Note: the PDK is modified. The flow below ran on ASAP7 with modified .lib files, in which the cells' delays, pin capacitances and power were randomly rescaled. The results are therefore not those of the original ASAP7. The other PDK files (.lef, .gds, wire RC) are unchanged.

==> src/rtl/serial_twos_comp_framed.sv <==
// serial_twos_comp_framed: buffers LSB-first serial words and re-emits them as pass, negate, abs or saturating negate
module serial_twos_comp_framed #(
  parameter int WIDTH = 8
) (
  input  logic t_clk,
  input  logic r_n,
  input  logic in_valid,
  input  logic in_bit,
  input  logic [1:0] in_mode,
  output logic in_ready,
  output logic out_valid,
  output logic out_bit,
  output logic out_last,
  output logic out_ovf,
  input  logic out_ready
);
  localparam int CNT_W = $clog2(WIDTH);
  localparam logic [CNT_W-1:0] LAST = CNT_W'(WIDTH - 1);
  localparam logic [WIDTH-1:0] MIN = {1'b1, {(WIDTH-1){1'b0}}};
  typedef enum logic {FILL, EMIT} state_t;
  state_t state_q, state_d;
  logic [CNT_W-1:0] cnt_q, cnt_d;
  logic [WIDTH-1:0] buf_q, buf_d;
  logic [1:0] mode_q, mode_d;
  logic seen_q, seen_d, neg_q, neg_d, sat_q, sat_d, min_q, min_d;
  logic last, emit, cur, sign, is_min;
  always_ff @(posedge t_clk or negedge r_n) begin
    if (!r_n) begin
      state_q <= FILL;
      cnt_q <= '0;
      buf_q <= '0;
      mode_q <= '0;
      seen_q <= 1'b0;
      neg_q <= 1'b0;
      sat_q <= 1'b0;
      min_q <= 1'b0;
    end else begin
      state_q <= state_d;
      cnt_q <= cnt_d;
      buf_q <= buf_d;
      mode_q <= mode_d;
      seen_q <= seen_d;
      neg_q <= neg_d;
      sat_q <= sat_d;
      min_q <= min_d;
    end
  end
  // sign and is_min look at buf_d so the final incoming bit is included
  always_comb begin
    state_d = state_q;
    cnt_d = cnt_q;
    buf_d = buf_q;
    mode_d = mode_q;
    seen_d = seen_q;
    neg_d = neg_q;
    sat_d = sat_q;
    min_d = min_q;
    last = cnt_q == LAST;
    emit = state_q == EMIT;
    cur = buf_q[cnt_q];
    if (!emit && in_valid) begin
      buf_d[cnt_q] = in_bit;
      mode_d = cnt_q == '0 ? in_mode : mode_q;
      cnt_d = last ? '0 : cnt_q + 1'b1;
    end
    sign = buf_d[WIDTH-1];
    is_min = buf_d == MIN;
    if (!emit && in_valid && last) begin
      state_d = EMIT;
      min_d = is_min;
      neg_d = mode_q[0] || (mode_q == 2'b10 && sign);
      sat_d = is_min && (mode_q == 2'b11 || (mode_q == 2'b10 && sign));
    end
    if (emit && out_ready) begin
      cnt_d = last ? '0 : cnt_q + 1'b1;
      seen_d = !last && (seen_q || cur);
      state_d = last ? FILL : EMIT;
    end
    in_ready = !emit;
    out_valid = emit;
    out_last = emit && last;
    out_ovf = emit && min_q && neg_q;
    out_bit = emit && (sat_q ? !last : (neg_q && seen_q) ? !cur : cur);
  end
endmodule

==> config.mk <==
export PLATFORM = asap7
export DESIGN_NAME = serial_twos_comp_framed
export DESIGN_NICKNAME = d
export VERILOG_FILES = /design/src/rtl/serial_twos_comp_framed.sv
export SDC_FILE = /design/constraint.sdc
export NUM_CORES = 1
export LEC_CHECK = 0
export ABC_AREA = 1
export BC_NLDM_LIB_FILES = /design/modified/asap7sc7p5t_AO_RVT_FF_nldm_211120.lib /design/modified/asap7sc7p5t_INVBUF_RVT_FF_nldm_220122.lib /design/modified/asap7sc7p5t_OA_RVT_FF_nldm_211120.lib /design/modified/asap7sc7p5t_SIMPLE_RVT_FF_nldm_211120.lib /design/modified/asap7sc7p5t_SEQ_RVT_FF_nldm_220123.lib
export BUFFER_PORTS_ARGS = -buffer_cell BUFx2_ASAP7_75t_R
export CAP_MARGIN = 30
export CORE_MARGIN = 2.5
export CORE_UTILIZATION = 59
export CORNER = BC
export CTS_CLUSTER_SIZE = 10
export DETAILED_ROUTE_END_ITERATION = 12
export GPL_TIMING_DRIVEN = 0
export PLACE_DENSITY = 0.92
export SYNTH_ARGS = -nofsm -noshare
export SYNTH_HDL_FRONTEND = slang
export SYNTH_SLANG_ARGS = --single-unit
==> constraint.sdc <==
# times in ps, capacitances in fF
create_clock -name t_clk -period 220 [get_ports t_clk]
set_input_delay 66 -clock t_clk [delete_from_list [all_inputs] [get_ports t_clk]]
set_output_delay 66 -clock t_clk [all_outputs]
set_load 10 [all_outputs]
==> asap7_excerpts/config.mk <==
# Some lines of asap7/config.mk
# A value set with ?= is a default, which the design's own settings replace.
export DONT_USE_CELLS          = *x1p*_ASAP7* *xp*_ASAP7*
export DONT_USE_CELLS          += SDF* ICG*
export IO_PLACER_H             ?= M4
export IO_PLACER_V             ?= M5
export MIN_ROUTING_LAYER       ?= M2
export MIN_CLK_ROUTING_LAYER   ?= M4
export MAX_ROUTING_LAYER       ?= M7
==> asap7_excerpts/tech.lef <==
# Some lines of asap7/lef/asap7_tech_1x_201209.lef
LAYER M2
  TYPE ROUTING ;
  DIRECTION HORIZONTAL ;
  WIDTH 0.018 ;
  PITCH 0.045 0.036 ;
END M2
LAYER M3
  TYPE ROUTING ;
  DIRECTION VERTICAL ;
  PITCH 0.036 ;
  WIDTH 0.018 ;
END M3
LAYER M4
  TYPE ROUTING ;
  DIRECTION HORIZONTAL ;
  PITCH 0.048 ;
  WIDTH 0.024 ;
END M4
LAYER M5
  TYPE ROUTING ;
  DIRECTION VERTICAL ;
  PITCH 0.048 ;
  WIDTH 0.024 ;
END M5
LAYER M6
  TYPE ROUTING ;
  DIRECTION HORIZONTAL ;
  PITCH 0.064 ;
  WIDTH 0.032 ;
END M6
LAYER M7
  TYPE ROUTING ;
  DIRECTION VERTICAL ;
  PITCH 0.064 ;
  WIDTH 0.032 ;
  TYPE ROUTING ;
  DIRECTION VERTICAL ;
END M7
# Some lines of asap7/lef/asap7sc7p5t_28_R_1x_220121a.lef
SITE asap7sc7p5t
  CLASS CORE ;
  SIZE 0.054 BY 0.270 ;
END asap7sc7p5t
==> asap7_excerpts/setRC.tcl <==
# Some lines of asap7/setRC.tcl
# Resistance in kohm and capacitance in fF, per um of wire. Final timing uses extracted values instead.
set_layer_rc -layer M2 -resistance 4.62311E-02 -capacitance 1.84542E-01
set_layer_rc -layer M3 -resistance 3.63251E-02 -capacitance 1.53955E-01
set_layer_rc -layer M4 -resistance 2.03083E-02 -capacitance 1.89434E-01
set_layer_rc -layer M5 -resistance 1.93005E-02 -capacitance 1.71593E-01
set_layer_rc -layer M6 -resistance 1.18619E-02 -capacitance 1.76146E-01
set_layer_rc -layer M7 -resistance 1.25311E-02 -capacitance 1.47030E-01
set_wire_rc -signal -resistance 3.23151E-02 -capacitance 1.73323E-01
set_wire_rc -clock -resistance 5.13971E-02 -capacitance 1.44549E-01
==> asap7_excerpts/modified/cells.lib <==
/* Modified .lib (not the original ASAP7 values) */
/* An excerpt, not the whole library; the values are the modified ones that the flow read. It holds,
   for a selection of cell families, the type with the most total area after synthesis. Some cells
   of the worst setup path after synthesis are included. Delay tables are given for some arcs of
   that path, cut to the rows and columns near its slews and loads. The other tables are samples,
   cut to their first index points. Units and nominal conditions, the same in each file, are given
   once. Other cells, attributes and tables are omitted. */
/* /design/modified/asap7sc7p5t_AO_RVT_FF_nldm_211120.lib (modified) */
library (asap7sc7p5t_AO_RVT_FF_nldm_211120) {
  delay_model : table_lookup;
  capacitive_load_unit (1,ff);
  leakage_power_unit : "1pW";
  time_unit : "1ps";
  voltage_unit : "1V";
  nom_voltage : 0.77;
  lu_table_template (delay_template_7x7_x1) {
    variable_1 : input_net_transition;
    variable_2 : total_output_net_capacitance;
  }
  power_lut_template (power_template_7x7_x1) {
    variable_1 : input_transition_time;
    variable_2 : total_output_net_capacitance;
  }
  cell (AOI21x1_ASAP7_75t_R) {
    area : 0.11664;
    leakage_power () {
      value : 64.6341;
    }
    pin (Y) {
      direction : output;
      function : "(!A1 * !B) + (!A2 * !B)";
      timing () {
        related_pin : "A1";
        timing_sense : negative_unate;
        timing_type : combinational;
        cell_rise (delay_template_7x7_x1) {
          index_1 ("5, 10");
          index_2 ("0.36, 0.72");
          values ( \
            "4.1777, 4.90306", \
            "4.83584, 5.64222" \
          );
        }
      }
      internal_power () {
        related_pin : "B";
        when : "(!A1 * !A2)";
        rise_power (power_template_7x7_x1) {
          index_1 ("5, 10");
          index_2 ("0.36, 0.72, 1.44");
          values ( \
            "0.305312, 0.309807, 0.314479", \
            "0.300174, 0.302668, 0.307067" \
          );
        }
      }
    }
    pin (A1) {
      direction : input;
      capacitance : 1.06622;
    }
    pin (A2) {
      direction : input;
      capacitance : 0.937202;
    }
    pin (B) {
      direction : input;
      capacitance : 1.06779;
    }
  }
}
/* /design/modified/asap7sc7p5t_INVBUF_RVT_FF_nldm_220122.lib (modified) */
library (asap7sc7p5t_INVBUF_RVT_FF_nldm_211120) {
  lu_table_template (delay_template_7x7_x1) {
    variable_1 : input_net_transition;
    variable_2 : total_output_net_capacitance;
  }
  cell (BUFx6f_ASAP7_75t_R) {
    area : 0.1458;
    leakage_power () {
      value : 187.87;
    }
    pin (Y) {
      direction : output;
      function : "A";
      timing () {
        related_pin : "A";
        timing_sense : positive_unate;
        timing_type : combinational;
        cell_fall (delay_template_7x7_x1) {
          index_1 ("40, 80");
          index_2 ("2.88, 5.76, 11.52");
          values ( \
            "12.0957, 13.1022, 14.7471", \
            "15.6869, 16.7813, 18.5503" \
          );
        }
      }
    }
    pin (A) {
      direction : input;
      capacitance : 1.34649;
    }
  }
  cell (INVx1_ASAP7_75t_R) {
    area : 0.04374;
    leakage_power () {
      value : 27.0714;
    }
    pin (Y) {
      direction : output;
      function : "!A";
      timing () {
        related_pin : "A";
        timing_sense : negative_unate;
        timing_type : combinational;
        cell_rise (delay_template_7x7_x1) {
          index_1 ("5, 10");
          index_2 ("11.52, 23.04, 46.08");
          values ( \
            "24.536, 46.5812, 90.5616", \
            "25.7467, 47.7283, 91.7734" \
          );
        }
      }
    }
    pin (A) {
      direction : input;
      capacitance : 0.615344;
    }
  }
}
/* /design/modified/asap7sc7p5t_OA_RVT_FF_nldm_211120.lib (modified) */
library (asap7sc7p5t_OA_RVT_FF_nldm_211120) {
  lu_table_template (delay_template_7x7_x1) {
    variable_1 : input_net_transition;
    variable_2 : total_output_net_capacitance;
  }
  cell (OAI21x1_ASAP7_75t_R) {
    area : 0.11664;
    leakage_power () {
      value : 139.193;
    }
    pin (Y) {
      direction : output;
      function : "(!A1 * !A2) + (!B)";
      timing () {
        related_pin : "A1";
        timing_sense : negative_unate;
        timing_type : combinational;
        cell_rise (delay_template_7x7_x1) {
          index_1 ("5, 10");
          index_2 ("0.72, 1.44, 2.88");
          values ( \
            "4.34574, 5.43782, 7.55079", \
            "5.20383, 6.27878, 8.39821" \
          );
        }
      }
    }
    pin (A1) {
      direction : input;
      capacitance : 1.31356;
    }
    pin (A2) {
      direction : input;
      capacitance : 1.14366;
    }
    pin (B) {
      direction : input;
      capacitance : 1.46162;
    }
  }
}
/* /design/modified/asap7sc7p5t_SIMPLE_RVT_FF_nldm_211120.lib (modified) */
library (asap7sc7p5t_SIMPLE_RVT_FF_nldm_250407) {
  lu_table_template (delay_template_7x7) {
    variable_1 : input_net_transition;
    variable_2 : total_output_net_capacitance;
  }
  power_lut_template (power_template_7x7) {
    variable_1 : input_transition_time;
    variable_2 : total_output_net_capacitance;
  }
  cell (AND3x1_ASAP7_75t_R) {
    area : 0.08748;
    cell_leakage_power : 58.6789;
    leakage_power () {
      value : 58.6789;
    }
    pin (Y) {
      direction : output;
      function : "(A * B * C)";
      timing () {
        related_pin : "B";
        timing_sense : positive_unate;
        timing_type : combinational;
        cell_rise (delay_template_7x7) {
          index_1 ("20, 40, 80, 160");
          index_2 ("5.76, 11.52");
          values ( \
            "27.3751, 39.4429", \
            "29.7809, 41.8882", \
            "32.9876, 45.1931", \
            "37.688, 49.8555" \
          );
        }
      }
    }
    pin (A) {
      direction : input;
      capacitance : 0.581457;
    }
    pin (B) {
      direction : input;
      capacitance : 0.545078;
    }
    pin (C) {
      direction : input;
      capacitance : 0.574421;
    }
  }
  cell (NAND2x2_ASAP7_75t_R) {
    area : 0.1458;
    cell_leakage_power : 103.693;
    leakage_power () {
      value : 103.693;
    }
    pin (Y) {
      direction : output;
      function : "(!A) + (!B)";
      timing () {
        related_pin : "A";
        timing_sense : negative_unate;
        timing_type : combinational;
        cell_rise (delay_template_7x7) {
          index_1 ("5, 10, 20");
          index_2 ("1.44, 2.88, 5.76");
          values ( \
            "5.00645, 6.31792, 8.8636", \
            "6.0766, 7.39603, 9.95794", \
            "7.94638, 9.52568, 12.1985" \
          );
        }
      }
    }
    pin (A) {
      direction : input;
      capacitance : 2.70783;
    }
    pin (B) {
      direction : input;
      capacitance : 2.86607;
    }
  }
  cell (NOR2x1_ASAP7_75t_R) {
    area : 0.08748;
    cell_leakage_power : 32.5698;
    leakage_power () {
      value : 32.5698;
    }
    pin (Y) {
      direction : output;
      function : "(!A * !B)";
      timing () {
        related_pin : "A";
        timing_sense : negative_unate;
        timing_type : combinational;
        cell_rise (delay_template_7x7) {
          index_1 ("5, 10, 20");
          index_2 ("0.72, 1.44, 2.88");
          values ( \
            "4.05001, 5.1776, 7.38302", \
            "4.77748, 5.94106, 8.15752", \
            "5.7147, 7.10201, 9.56484" \
          );
        }
      }
      internal_power () {
        related_pin : "B";
        rise_power (power_template_7x7) {
          index_1 ("5, 10, 20");
          index_2 ("0.72, 1.44");
          values ( \
            "0.576949, 0.590283", \
            "0.562125, 0.573182", \
            "0.559505, 0.565116" \
          );
        }
      }
    }
    pin (A) {
      direction : input;
      capacitance : 1.18749;
    }
    pin (B) {
      direction : input;
      capacitance : 1.20357;
    }
  }
  cell (TIEHIx1_ASAP7_75t_R) {
    area : 0.04374;
    cell_leakage_power : 1.107;
    leakage_power () {
      value : 1.107;
    }
    pin (H) {
      direction : output;
      function : "1";
    }
  }
  cell (XOR2x2_ASAP7_75t_R) {
    area : 0.16038;
    cell_leakage_power : 118.29;
    leakage_power () {
      value : 118.29;
    }
    pin (Y) {
      direction : output;
      function : "(A * !B) + (!A * B)";
      timing () {
        related_pin : "A";
        timing_sense : non_unate;
        timing_type : combinational;
        cell_rise (delay_template_7x7) {
          index_1 ("5, 10");
          index_2 ("1.44, 2.88, 5.76");
          values ( \
            "11.9702, 13.3098, 15.5903", \
            "12.7305, 14.0723, 16.3524" \
          );
        }
      }
    }
    pin (A) {
      direction : input;
      capacitance : 0.975909;
    }
    pin (B) {
      direction : input;
      capacitance : 1.06011;
    }
  }
}
/* /design/modified/asap7sc7p5t_SEQ_RVT_FF_nldm_220123.lib (modified) */
library (asap7sc7p5t_SEQ_RVT_FF_nldm_220123) {
  lu_table_template (delay_template_7x7) {
    variable_1 : input_net_transition;
    variable_2 : total_output_net_capacitance;
  }
  power_lut_template (passive_power_template_7x1) {
    variable_1 : input_transition_time;
  }
  cell (DFFASRHQNx1_ASAP7_75t_R) {
    area : 0.37908;
    leakage_power () {
      value : 223.085;
    }
    pin (QN) {
      direction : output;
      function : "IQN";
      timing () {
        related_pin : "CLK";
        timing_sense : non_unate;
        timing_type : rising_edge;
        cell_fall (delay_template_7x7) {
          index_1 ("5, 10");
          index_2 ("5.76, 11.52");
          values ( \
            "47.9314, 61.1368", \
            "49.2362, 62.4411" \
          );
        }
      }
    }
    pin (CLK) {
      direction : input;
      capacitance : 0.513215;
      internal_power () {
        when : "(!D * !RESETN * !SETN * !QN)";
        rise_power (passive_power_template_7x1) {
          index_1 ("5, 10");
          values ( \
            "0.36795, 0.362626" \
          );
        }
      }
    }
    pin (D) {
      direction : input;
      capacitance : 0.635898;
    }
    pin (RESETN) {
      direction : input;
      capacitance : 0.818967;
    }
    pin (SETN) {
      direction : input;
      capacitance : 1.18775;
    }
    ff (IQN,IQNN) {
      clear : "!SETN";
      clocked_on : "CLK";
      next_state : "!D";
      preset : "!RESETN";
    }
  }
}
(results with the modified .lib)
# Cells and area after synthesis, for the excerpt's cell types
synth_cell_usage:
  columns: ["cell", "count", "total_area_um2"]
  rows:
  - ["DFFASRHQNx1", 18, 6.823]
  - ["AOI21x1", 10, 1.166]
  - ["NOR2x1", 13, 1.137]
  - ["OAI21x1", 8, 0.933]
  - ["INVx1", 18, 0.787]
  - ["XOR2x2", 4, 0.642]
  - ["NAND2x2", 3, 0.437]
  - ["BUFx6f", 2, 0.292]
  - ["AND3x1", 3, 0.262]
  - ["TIEHIx1", 1, 0.044]
  - ["types not in the excerpt (16)", 40, 4.782]
  - ["total", 120, 17.306]

# Cell delays on the worst setup path before layout
# No wires, ideal clock.
synth_launch:
  path_kind: "reg2out"
  launch_clock_arrival_ps: 0.0
synth_path_arcs:
  columns: ["cell", "pins", "edges", "input_transition_ps", "load_cap_fF", "cell_delay_ps"]
  rows:
  - ["DFFASRHQNx1", "CLK to QN", "rise to fall", 0.0, 11.34, 59.4]
  - ["BUFx6f", "A to Y", "fall to fall", 56.1, 10.13, 15.9]
  - ["INVx1", "A to Y", "fall to rise", 7.9, 12.01, 26.2]
  - ["AND3x1", "B to Y", "rise to rise", 53.0, 10.00, 39.8]
synth_capture:
  t_arrival_ps: 141.2
  required_time_ps: 154.0
  path_slack_ps: 12.8

(results with the modified .lib)
==> results.txt <==
Layout cell share with drive strength beyond 1 = 26.80%
R2R depth = 9
Drt wl/cell = 1.508 um
Ranking of synthesized cells by area = DFFASRHQNx1 39%, AOI21x1 6.7%, NOR2x1 6.6%
Mapped Avg Cell Area = 0.1442 um2
Hold path start = min_q$_DFFE_PN0P_
Die height = 10.42 um
Core box area = 27.43 um2
Worst-margin pin slew = 36.59 ps
Unrepaired setup endpoints after global routing = false
Post-cts hold buffer count = 0
Worst Path Arrival = 144 ps
Iter 0 DRT Violations = 28
Root Buffer = BUFx2
Maximum clock path buffer count = 2
WL M2 = 112 um
WP data required = 154 ps
Synthesized cell area = 17.31 um2
Worst clock skew = 2.035 ps
Fin Setup TNS = 0 ps
Placed Area = 19.89 um2
Yosys warnings = 1
ANT nets after route = 0
Synth cell types = 26
Top post-synthesis cells by count = 18 x DFFASRHQNx1, 18 x INVx1, 13 x NOR2x1, 10 x AOI21x1, 8 x OAI21x1
DP Cell Count = 185
Worst Hold Endpoint = min_q$_DFFE_PN0P_
First-pass GRT wire length = 490 um
Async SR Flop Fraction = 100.0%
Design Power = 0.9557 mW
Die Width = 10.42 um
Tmin final = 210.3 ps
Share of the synthesized area in the top cell type = 39.43%
DRC = 0
Max FO, Critical Path = 6
I/O pins = 12
IO Port Bufs = 10
Number of global-route vias before repair = 1047
Crit path launch type = flop
Synthesis-to-layout area growth = 17.86%
Achievable Freq = 4756 MHz
Std cell rows = 19
CTS tree = done
Max Slew Vio Count = 0
Cells after Synth = 120
Detailed placement HPWL = 239 um
Worst hold path depth = 1
Max incr delay on CP = 37 ps
Clk slew on worst S/H paths = 14 ps
Final Cell Area = 20.40 um2
Final net count = 161
WL M3 = 139 um
Maximum vdd drop = 24150 uV
Via count = 1108
Worst skew pair latency = 20 ps
Gp weighted congestion = 0.4679
Initial Util = 63.10%
Top_reg_cell synth = DFFASRHQNx1
Most frequent cell on the critical path = AOI21x1
Synth area leader = DFFASRHQNx1
Final setup fails = 0
Register bit total from synthesis = 18
Final period util = 95.57%
Gr usage total = 3.445%
Antenna Cells = 0
Static leakage = 8.424 nW
M4 WL post-DR = 27 um
Crit-path cells = BUFx6f > NAND2x1 > INVx2 > AOI22x1 > AOI21x1 > NOR2x1 > XOR2x2 > AOI21x1 > BUFx2
Clock net sink count = 18
Vias/cell = 5.801
Worst R2R Start = cnt_q[1]$_DFFE_PN0P_
GRT overflow = 0
Sequential area share after synthesis = 39.43%
Final hold vios = 0
Total wire length = 288 um
Max-cap violation count = 0
P per Cell Area = 46850 nW/um2
Hold WC Path Type = reg2reg
Worst setup EP type = output port
Rel. slew slack = 88.56%
Largest net degree at the start of global routing = 19
Reg2reg end = neg_q$_DFFE_PN0P_
H-Tree Depth = 1
Total CTS buffers = 3
Die area = 108.5 um2
Worst path slowest cell = DFFASRHQNx1
Status = finished clean
Reg-to-reg slack, setup = 92 ps
Post-Layout Cell Count = 191
Worst Path Class, Setup = reg2out
Detailed Routing Iterations Pass 1 = 2
report_power, final:
group | internal [mW] | switching (mW) | total, mW
Clock | 0.0267 | 0.0399 | 0.0665
Combinational | 0.230 | 0.382 | 0.612
Sequential | 0.241 | 0.0361 | 0.277
state kept, by name, indices dropped and copies added (netlist names):
| register | count |
|---|---|
| buf_q | 8 |
| neg_q | 1 |
| min_q | 1 |
| out_valid | 1 |
| seen_q | 1 |
| cnt_q | 3 |
| mode_q | 2 |
| sat_q | 1 |
layout by cell type (no fill, tap or decap), types with 3 or more instances in the layout:
cell type	instances
AOI22x1	3
NOR3x1	6
XOR2x2	4
BUFx2	14
NOR2x1	13
INVx2	3
TIEHIx1	18
NAND2x1	4
AND3x1	3
OAI21x1	8
NAND2x2	3
AOI21x1	10
DFFASRHQNx1	18
INVx1	18
AO21x1	7
NOR2x2	4
BUFx3	3
critical path, delay by kind of cell, from the launching register on:
family,cells,cell delay [ps]
AOI/OAI and AO/OA,3,21
xor gates and xnor gates,1,12
buffers and inverters,3,34
DFF,1,37
and+or+nand+nor,2,16
how the worst max path moves through the flow:
stage                                     start       to  slack, ps
after floorplan           out_valid$_DFFE_PN0P_  out_ovf         13
after global placement     cnt_q[1]$_DFFE_PN0P_  out_bit         21
after detailed placement   cnt_q[1]$_DFFE_PN0P_  out_bit         19
after CTS                  cnt_q[0]$_DFFE_PN0P_  out_bit         11
after global routing       cnt_q[0]$_DFFE_PN0P_  out_bit          4
final                      cnt_q[0]$_DFFE_PN0P_  out_bit         10
through the flow:
| step | utilization, % | worst slack [ps] | hold slack [ps] |
|---|---|---|---|
| final | 74.38 | 9.744 | 31.07 |
| after global routing | 74.38 | 4.331 | 31.96 |
| after CTS | 74.38 | 10.83 | 30.98 |
| after detailed placement | 72.51 | 18.73 | 30.93 |
| after global placement | 72.51 | 20.84 | 30.23 |
| after floorplan | - | 12.78 | 29.02 |
metal layers:
layer  share of wire, %  vias up  global-route usage, %
M3                   48       55                  6.071
M7                    0        -                      0
M5                  3.1        0                  1.478
M6                    0        0                      0
M1                    -      431                      -
M2                   39      616                  7.835
M4                  9.4        6                  1.536
final cells by class:
class / count / area (um2)
multi-input cells: 74 / 8.879
fillers: 123 / 7.028
flip-flops and latches: 18 / 6.823
inverters: 23 / 1.108
well taps: 38 / 1.108
repair buffers: 12 / 0.9040
tie cells: 18 / 0.7873
plain buffers: 4 / 0.4520
clock buffers: 4 / 0.3353
cells by family after synthesis:
family | Yosys count | share of synthesized area [%]
and+or+nand+nor | 37 | 25.61
xor gates and xnor gates | 4 | 3.707
AOI/OAI and AO/OA | 33 | 21.99
DFF | 18 | 39.43
buffers and inverters | 27 | 9.014
other | 1 | 0.2527
timing repair:
item | CTS | global route
gates resized for setup | 0 | 0
endpoints found under the setup margin | 1 | 0
setup buffers | 2 | 0
(Power assumes the default switching activity.)
